<file path="src/rtl/ex_mem_stage_buffer.sv">
// EX->MEM pipeline register with valid bit, bubble insertion on EX stall,
// hold on MEM stall, flush, a feedback store for multi-cycle EX state
// (partial HI/LO result and cycle count), and a saturating bubble counter.
module ex_mem_stage_buffer #(
    parameter int DATA_WIDTH   = 32,
    parameter int ADDR_WIDTH   = 5,
    parameter int MEM_OP_WIDTH = 4,
    parameter int CNT_WIDTH    = 2,
    parameter int PERF_WIDTH   = 16
) (
    input  logic                    clock,
    input  logic                    reset,
    input  logic                    flush,
    input  logic                    stall_ex,
    input  logic                    stall_mem,
    input  logic                    ex_valid,
    input  logic                    ex_write_enable,
    input  logic [ADDR_WIDTH-1:0]   ex_write_addr,
    input  logic [DATA_WIDTH-1:0]   ex_write_data,
    input  logic                    ex_write_hilo_enable,
    input  logic [DATA_WIDTH-1:0]   ex_write_hi_data,
    input  logic [DATA_WIDTH-1:0]   ex_write_lo_data,
    input  logic [MEM_OP_WIDTH-1:0] ex_mem_op,
    input  logic [DATA_WIDTH-1:0]   ex_mem_addr,
    input  logic [DATA_WIDTH-1:0]   ex_mem_store_data,
    input  logic [2*DATA_WIDTH-1:0] ex_hilo_temp,
    input  logic [CNT_WIDTH-1:0]    ex_cycle_count,
    output logic                    mem_valid,
    output logic                    mem_write_enable,
    output logic [ADDR_WIDTH-1:0]   mem_write_addr,
    output logic [DATA_WIDTH-1:0]   mem_write_data,
    output logic                    mem_write_hilo_enable,
    output logic [DATA_WIDTH-1:0]   mem_write_hi_data,
    output logic [DATA_WIDTH-1:0]   mem_write_lo_data,
    output logic [MEM_OP_WIDTH-1:0] mem_mem_op,
    output logic [DATA_WIDTH-1:0]   mem_mem_addr,
    output logic [DATA_WIDTH-1:0]   mem_mem_store_data,
    output logic [2*DATA_WIDTH-1:0] hilo_temp_o,
    output logic [CNT_WIDTH-1:0]    cycle_count_o,
    output logic [PERF_WIDTH-1:0]   bubble_count
);

    // Forward-path payload: everything MEM consumes, bundled so that
    // bubble/flush can zero it in one assignment.
    typedef struct packed {
        logic                    valid;
        logic                    write_enable;
        logic [ADDR_WIDTH-1:0]   write_addr;
        logic [DATA_WIDTH-1:0]   write_data;
        logic                    write_hilo_enable;
        logic [DATA_WIDTH-1:0]   write_hi_data;
        logic [DATA_WIDTH-1:0]   write_lo_data;
        logic [MEM_OP_WIDTH-1:0] mem_op;
        logic [DATA_WIDTH-1:0]   mem_addr;
        logic [DATA_WIDTH-1:0]   mem_store_data;
    } fwd_t;

    localparam logic [PERF_WIDTH-1:0] PERF_ONE = {{(PERF_WIDTH-1){1'b0}}, 1'b1};

    fwd_t ex_fwd;
    fwd_t mem_q;

    assign ex_fwd = '{
        valid:             ex_valid,
        write_enable:      ex_write_enable,
        write_addr:        ex_write_addr,
        write_data:        ex_write_data,
        write_hilo_enable: ex_write_hilo_enable,
        write_hi_data:     ex_write_hi_data,
        write_lo_data:     ex_write_lo_data,
        mem_op:            ex_mem_op,
        mem_addr:          ex_mem_addr,
        mem_store_data:    ex_mem_store_data
    };

    // Pipeline register: reset > flush > advance / bubble / hold.
    // The stall_ex=0, stall_mem=1 case cannot legally happen and falls into hold.
    always_ff @(posedge clock) begin
        if (reset) begin
            mem_q         <= '0;
            hilo_temp_o   <= '0;
            cycle_count_o <= '0;
            bubble_count  <= '0;
        end else if (flush) begin
            mem_q         <= '0;
            hilo_temp_o   <= '0;
            cycle_count_o <= '0;
        end else if (!stall_ex && !stall_mem) begin
            mem_q         <= ex_fwd;
            hilo_temp_o   <= '0;
            cycle_count_o <= '0;
        end else if (stall_ex && !stall_mem) begin
            mem_q         <= '0;
            hilo_temp_o   <= ex_hilo_temp;
            cycle_count_o <= ex_cycle_count;
            if (bubble_count != '1)
                bubble_count <= bubble_count + PERF_ONE;
        end else begin
            hilo_temp_o   <= ex_hilo_temp;
            cycle_count_o <= ex_cycle_count;
        end
    end

    assign mem_valid             = mem_q.valid;
    assign mem_write_enable      = mem_q.write_enable;
    assign mem_write_addr        = mem_q.write_addr;
    assign mem_write_data        = mem_q.write_data;
    assign mem_write_hilo_enable = mem_q.write_hilo_enable;
    assign mem_write_hi_data     = mem_q.write_hi_data;
    assign mem_write_lo_data     = mem_q.write_lo_data;
    assign mem_mem_op            = mem_q.mem_op;
    assign mem_mem_addr          = mem_q.mem_addr;
    assign mem_mem_store_data    = mem_q.mem_store_data;

endmodule

</file>
<file path="config.mk">
export PLATFORM = ihp-sg13g2
export DESIGN_NAME = ex_mem_stage_buffer
export DESIGN_NICKNAME = d
export VERILOG_FILES = /design/src/rtl/ex_mem_stage_buffer.sv
export SDC_FILE = /design/constraint.sdc
export NUM_CORES = 1
export LEC_CHECK = 0
export BUFFER_PORTS_ARGS = -buffer_cell sg13g2_buf_2
export CORE_MARGIN = 20
export CORE_UTILIZATION = 40
export CTS_CLUSTER_DIAMETER = 30
export DETAILED_ROUTE_END_ITERATION = 16
export PLACE_DENSITY = 0.71
export SLEW_MARGIN = 10
export SYNTH_ARGS = -nofsm -noshare
export SYNTH_HDL_FRONTEND = slang
export SYNTH_SLANG_ARGS = --single-unit
export TNS_END_PERCENT = 20
</file>
<file path="constraint.sdc">
create_clock -name clock -period 1.7 [get_ports clock]
set_clock_uncertainty 0.1 [all_clocks]
set_input_delay 0.17 -clock clock [delete_from_list [all_inputs] [get_ports clock]]
set_output_delay 0.17 -clock clock [all_outputs]
set_load 0.05 [all_outputs]
</file>
==> results of run 1 <==
==> how the worst max path moves through the flow <==
| stage | start | to | slack, ns |
|---|---|---|---|
| finish | bubble_count[1] | bubble_count[10] | 0.33 |
| global route | bubble_count[9] | bubble_count[14] | 0.23 |
| CTS | bubble_count[1] | bubble_count[10] | 0.34 |
| detailed placement | stall_mem | mem_mem_store_data[21] | 0.08 |
| global placement | stall_mem | mem_mem_addr[7] | 0.23 |
| floorplan | bubble_count[1] | bubble_count[9] | 0.29 |
==> cell type report <==
| class | count | area share [%] |
|---|---|---|
| clock buffers | 108 | 14.1 |
| clock inverters | 33 | 0.639 |
| inverters | 5 | 0.0827 |
| multi-input cells | 490 | 13.7 |
| flip-flops and latches | 254 | 37.8 |
| tie cells | 254 | 5.60 |
| repair buffers | 847 | 28.1 |
==> cells by family (layout without fill, tap and decap cells) <==
| logic type | Yosys count | count (layout) | share of synthesized area [%] |
|---|---|---|---|
| and+or+nand+nor | 299 | 299 | 13.8 |
| DFF | 254 | 254 | 70.9 |
| AOI/OAI and AO/OA | 185 | 185 | 11.4 |
| buffers and inverters | 75 | 993 | 3.27 |
| muxes | 6 | 6 | 0.621 |
| other | 1 | 254 | 0.0414 |
==> through the flow <==
stage | worst slack [ns] | hold WS (ns) | area, um^2 | utilization, %
6_report | 0.327 | 0.0295 | 32900 | 77.1
2_1_floorplan | 0.294 | 0.157 | 19400 | -
5_1_grt | 0.229 | 0.0157 | 32900 | 77.1
3_3_place_gp | 0.234 | 0.209 | 24200 | 56.6
3_5_place_dp | 0.0762 | 0.212 | 24200 | 56.6
4_1_cts | 0.338 | 0.00413 | 32900 | 77.1
==> synth_stat cells, drive strengths merged, types with 4 or more instances <==
library cell	count
o21ai	6
nor2	188
inv	5
nand2	4
mux2	6
nor2b	9
nand4	5
and2	68
buf	70
a21oi	5
a22oi	172
dfrbpq	254
nand3	6
nor3	7
==> per-layer routing <==
metal | up-vias | part of all wire [%] | GRT usage, %
Metal1 | 5121 | - | -
Metal4 | 7 | 7.3 | 1.63
Metal3 | 621 | 38 | 18.2
Metal2 | 5401 | 55 | 38.1
Metal5 | - | 0.053 | 0
==> sequential cells by signal (all words and copies together) (netlist names) <==
name / flops
hilo_temp_o: 64
bubble_count: 16
mem_mem_store_data: 32
mem_write_addr: 5
mem_mem_op: 4
mem_write_enable: 1
mem_write_hilo_enable: 1
mem_write_hi_data: 32
mem_write_lo_data: 32
mem_valid: 1
cycle_count_o: 2
mem_write_data: 32
mem_mem_addr: 32
==> worst reg2reg max path: stages (launching register included) <==
cell and delay (ns):
dfrbpq_1 0.22, nand4_1 0.26, or4_1 0.33, nor3_1 0.16
mux2_1 0.19
==> power by group <==
part	total (mW)	switching [mW]	internal, mW
Clock	11.8	3.06	8.75
Sequential	8.32	0.0462	8.27
Combinational	1.32	0.712	0.606
==> results.md, run 1 <==
* Avg Cell Area, Syn at 21.4 um^2
* Tap cell count at 0
* Worst path bufs/invs at 0
* Initial core utilization at 41.1%
* Hold Crit Depth at 4
* Drt pass-1 iters at 5
* DR iter-0 viols at 1047
* Crit Path Class: reg2reg
* CTS tree: done
* Worst-path clk slew at 0.02 ns
* Period utilization at 80.8%
* Initial antenna violation count at 0
* VDD IR max at 15300 uV
* Seq cells post-synth at 254
* Number of cells on the critical path at 4
* Final TNS setup at 0 ns
* First-pass GRT wire length at 95200 um
* Layout cell share with drive strength beyond 1 at 31.5%
* Slew headroom at 88.9%
* Worst-case reg-to-reg path depth at 4
* Hold_sp: stall_mem
* DR WL Metal4 at 4960 um
* Ys flop type: dfrbpq_1
* Metal2 WL at 37100 um
* Cell breakdown of the critical path: nand4_1 > or4_1 > nor3_1 > mux2_1
* Ys Warns at 1
* Total power at 21.4 mW
* Core area at 42700 um^2
* WL final at 67700 um
* Most frequent cells in the layout: buf_2, dfrbpq_1, tiehi, dlygate4sd3_1, nor2_1
* DR DRC count at 0
* Total track usage at 13.9%
* CP max-delay cell: or4_1
* NumNets Final at 2180
* Max-fanout violation count at 1
* Post-route ant nets at 0
* Number of fill cells in the layout at 1461
* Clk buf depth at 3
* Sequential element share of the synthesized area at 70.9%
* Area Growth Syn to Fin at 87.6%
* Violated checks: fanout limit
* Final Hold Violating Endpoints at 0
* PortBufs at 496
* Final std cells w/o fill at 1991
* Pleak at 1000 nW
* Post-synth cell types at 27
* Hold crit path type: in2reg
* Setup Buffers After CTS at 0
* Total die area at 62200 um^2
* H-tree Lvls at 4
* CTS Buf Count at 85
* Commonest non-fill, non-tap cell in the layout: buf_2
* WP data required at 1.87 ns
* Vias in the first global route at 11103
* Critical Path AT at 1.54 ns
* Die Ht at 249 um
* Metal3 wire len at 25600 um
* Peak per-stage delay on the critical path at 0.33 ns
* Critical Path Fanout Max at 6
* R2R Setup Slk at 0.33 ns
* Max cap viols at 0
* Rows at 54
* PD cells at 651 nW/um^2
* Period minus WS final at 1.37 ns
* # IOs at 497
* Worst-skew pair later-pin latency at 0.39 ns
* Worst hold path endpoint: bubble_count[6]
* # diodes at 0
* Detailed Place HPWL at 40800 um
* F_max at 0.728 GHz
* Register area at 12400 um^2
* Worst Tran Pin Value at 0.277 ns
* Crit end category: register
* Total number of vias at 11150
* Die width at 249 um
* Startpoint types: register
* Largest cells by area after synthesis: dfrbpq_1, a22oi_1, nor2_1
* RSZ-0062 raised after global routing: no
* Via/cell ratio at 5.60
* Critical R2R Launch: bubble_count[1]
* Area share of the largest cell type after synthesis at 70.9%
* Root Buffer: buf_8
* GP Congestion at 0.622
* GRT overflow at 0
* Biggest area consumer among synthesized cells: dfrbpq_1
* Critical path's top delay family: simple AND/OR/NAND/NOR gates
* Status: complete, but fails checks
* Resized Gates After CTS at 0
* Clock sinks at 254
* Max Slew Vio Count at 0
* Multi-input gate area at 4530 um^2
* Maximum number of pins on one net before global-route repair at 17
* DR WL/cell at 34.0 um
* Final Setup Violations at 0
* Cells after Synth at 820
* Post-CTS Hold Buffers at 239
* Post-Synthesis Cell Area at 17500 um^2
* Crit Reg-Reg Endpoint: bubble_count[10]
* Placed Cells at 1611
Note: power is estimated with default switching activity, not from simulation.
==> run 2: changes to the inputs <==
==> constraint.sdc (replaced) <==
create_clock -name clock -period 1.35 [get_ports clock]
set_clock_uncertainty 0.1 [all_clocks]
set_input_delay 0.135 -clock clock [delete_from_list [all_inputs] [get_ports clock]]
set_output_delay 0.135 -clock clock [all_outputs]
set_load 0.05 [all_outputs]
==> run 2 against run 1 <==
  * The run still ends with fanout limit unresolved
  * Via count is 0.26% higher
  * Count of clock-buffer cells in the layout is 4 higher
  * Sequential share of layout area is 0.44 points lower
  * Die area stayed put
  * First-iteration DRC count is 10% lower
  * Core utilization is 0.95 points higher
  * Sequential power is 26% higher
  * Final cell count is 0.95% higher
  * Setup slack worse by 0.24 ns
  * Critical path type unchanged
  * Largest cell class unchanged
  * Largest power group unchanged
  * Highest routed layer unchanged
==> results.md, run 2 (same netlist as run 1, synthesis figures left out) <==
* Vias in the first global route at 11039 (-0.58%)
* Hold_ws at 0.0502 ns (+0.0207 ns)
* Final TNS setup at 0 ns (unchanged)
* CTS Buf Count at 83 (-2.4%)
* Hold Crit Depth at 5 (+1)
* WP data required at 1.48 ns (-0.39 ns)
* H-tree Lvls at 4 (unchanged)
* CTS tree: done
* Setup Buffers After CTS at 0 (unchanged)
* Pleak at 997 nW (-0.63%)
* Critical Path Fanout Max at 5 (-1)
* R2R Setup Slk at 0.08 ns (-0.24 ns)
* # IOs at 497 (unchanged)
* Hold_sp: flush
* Critical R2R Launch: bubble_count[6]
* DR WL Metal4 at 4510 um (-9.1%)
* Worst-path clk slew at 0.02 ns (about the same)
* Clock sinks at 254 (unchanged)
* Max cap viols at 0 (unchanged)
* Drt pass-1 iters at 5 (unchanged)
* Period minus WS final at 1.27 ns (-0.105 ns)
* PortBufs at 496 (unchanged)
* Initial antenna violation count at 0 (unchanged)
* Startpoint types: register
* Die width at 249 um (unchanged)
* Metal2 WL at 36100 um (-2.5%)
* Clock power share at 55.8% (+0.7 points)
* Clk buf depth at 3 (unchanged)
* Final Hold Violating Endpoints at 0 (unchanged)
* Max FFs per register at 64 (unchanged)
* Cell-internal power at 22.6 mW (+28%)
* PD cells at 824 nW/um^2 (+26%)
* DR DRC count at 0 (unchanged)
* Violated checks: fanout limit
* Crit. Startpoint: bubble_count[6]
* Psw at 4.85 mW (+27%)
* Critical Path AT at 1.40 ns (-0.14 ns)
* Net Sw Frac at 17.7% (-0.16 points)
* Status: complete, but fails checks
* Period utilization at 93.9% (+13 points)
* Crit end category: register
* Initial core utilization at 41.1% (unchanged)
* Root Buffer: buf_8
* Maximum number of pins on one net before global-route repair at 17 (unchanged)
* Post-route ant nets at 0 (unchanged)
* RSZ-0062 raised after global routing: no
* Seq pwr share at 38.1% (-0.7 points)
* Combinational share of power at 6.1% (about the same)
* Crit Path Class: reg2reg
* Worst Tran Pin Value at 0.256 ns (-0.0216 ns)
* Area Growth Syn to Fin at 89.9%
* # diodes at 0 (unchanged)
* Most frequent cells in the layout: buf_2, tiehi, dfrbpq_1, dlygate4sd3_1, nor2_1
* Total track usage at 13.8% (-0.087 points)
* Rows at 54 (unchanged)
* Detailed Place HPWL at 40700 um (-0.13%)
* First-pass GRT wire length at 94600 um (-0.68%)
* Max Slew Vio Count at 0 (unchanged)
* Metal3 wire len at 26700 um (+4.0%)
* WL final at 67400 um (-0.43%)
* Total power at 27.5 mW (+28%)
* GP Congestion at 0.620 (-0.40%)
* Max-fanout violation count at 1 (unchanged)
* Worst-case reg-to-reg path depth at 5 (+1)
* Number of fill cells in the layout at 1392 (-4.7%)
* Top reg by flops: hilo_temp_o
* Core area at 42700 um^2 (unchanged)
* Die Ht at 249 um (unchanged)
* Final WS setup at 0.0822 ns (-0.245 ns)
* DR WL/cell at 33.5 um (-1.4%)
* NumNets Final at 2193 (+0.60%)
* F_max at 0.789 GHz (+8.3%)
* Placement Cell Area at 24400 um^2 (+0.77%)
* Worst-skew pair later-pin latency at 0.38 ns (about the same)
* Via/cell ratio at 5.56 (-0.69%)
* GRT overflow at 0 (unchanged)
* Slew headroom at 89.8% (+0.86 points)
* Layout cell share with drive strength beyond 1 at 32.5% (+1.0 points)
* Commonest non-fill, non-tap cell in the layout: buf_2
* VDD IR max at 15100 uV (-1.3%)
* Pre-CTS setup slack at -0.0263 ns (-0.102 ns)
* Total die area at 62200 um^2 (unchanged)
* Total number of vias at 11179 (+0.26%)
* Final Setup Violations at 0 (unchanged)
* Final instance area at 33300 um^2 (+1.2%)
* Tap cell count at 0 (unchanged)
* Hold crit path type: in2reg
* DR iter-0 viols at 938 (-10%)
run 2: timing repair:
action,in CTS,in global routing
gates resized for setup,0,4
setup endpoints to repair,0,1
hold buffers,240,0
hold endpoints to repair,248,0
run 2: metal layers:
metal	GRT usage [%]	vias up	part of all wire, %
Metal1	-	5165	-
Metal2	37.0	5393	54
Metal3	18.8	607	40
Metal4	1.41	14	6.7
Metal5	0.0782	-	0.17
run 2: power groups by stage:
| stage | Sequential, mW | Combinational [mW] | Clock [mW] |
|---|---|---|---|
| finish | 10.5 | 1.68 | 15.3 |
| global route | 10.5 | 1.77 | 15.7 |
| CTS | 10.5 | 1.58 | 15.1 |
| detailed placement | 10.5 | 1.12 | 0 |
| global placement | 10.5 | 1.10 | 0 |
| floorplan | 10.8 | 0.328 | 0 |
run 2: cell type report:
cell class                 instances  area (um^2)  share of cell area, %
multi-input combinational        490         4530                   13.6
inverter                           5         27.2                 0.0817
clock inverter                    33          229                  0.686
timing repair buffer             862         9450                   28.4
sequential                       254        12500                   37.4
tie                              254         1840                   5.53
clock buffer                     112         4800                   14.4
run 2: worst max-delay path, stage by stage (launching register included):
cell,delay (ns)
dfrbpq_1,0.21
nand4_1,0.18
buf_1,0.13
nor2_1,0.17
nand3_1,0.13
a221oi_1,0.18
run 2: final timing paths:
path                                          to
worst max-delay path            bubble_count[13]
worst min register to register   bubble_count[2]
worst min-delay path            bubble_count[15]
worst max register to register  bubble_count[13]
run 2: metrics by stage:
step,std cells,util (%)
after global routing,2010,78.0
final,2010,78.0
after floorplan,1073,-
after global placement,1624,57.0
after CTS,2010,78.0
after detailed placement,1625,57.0
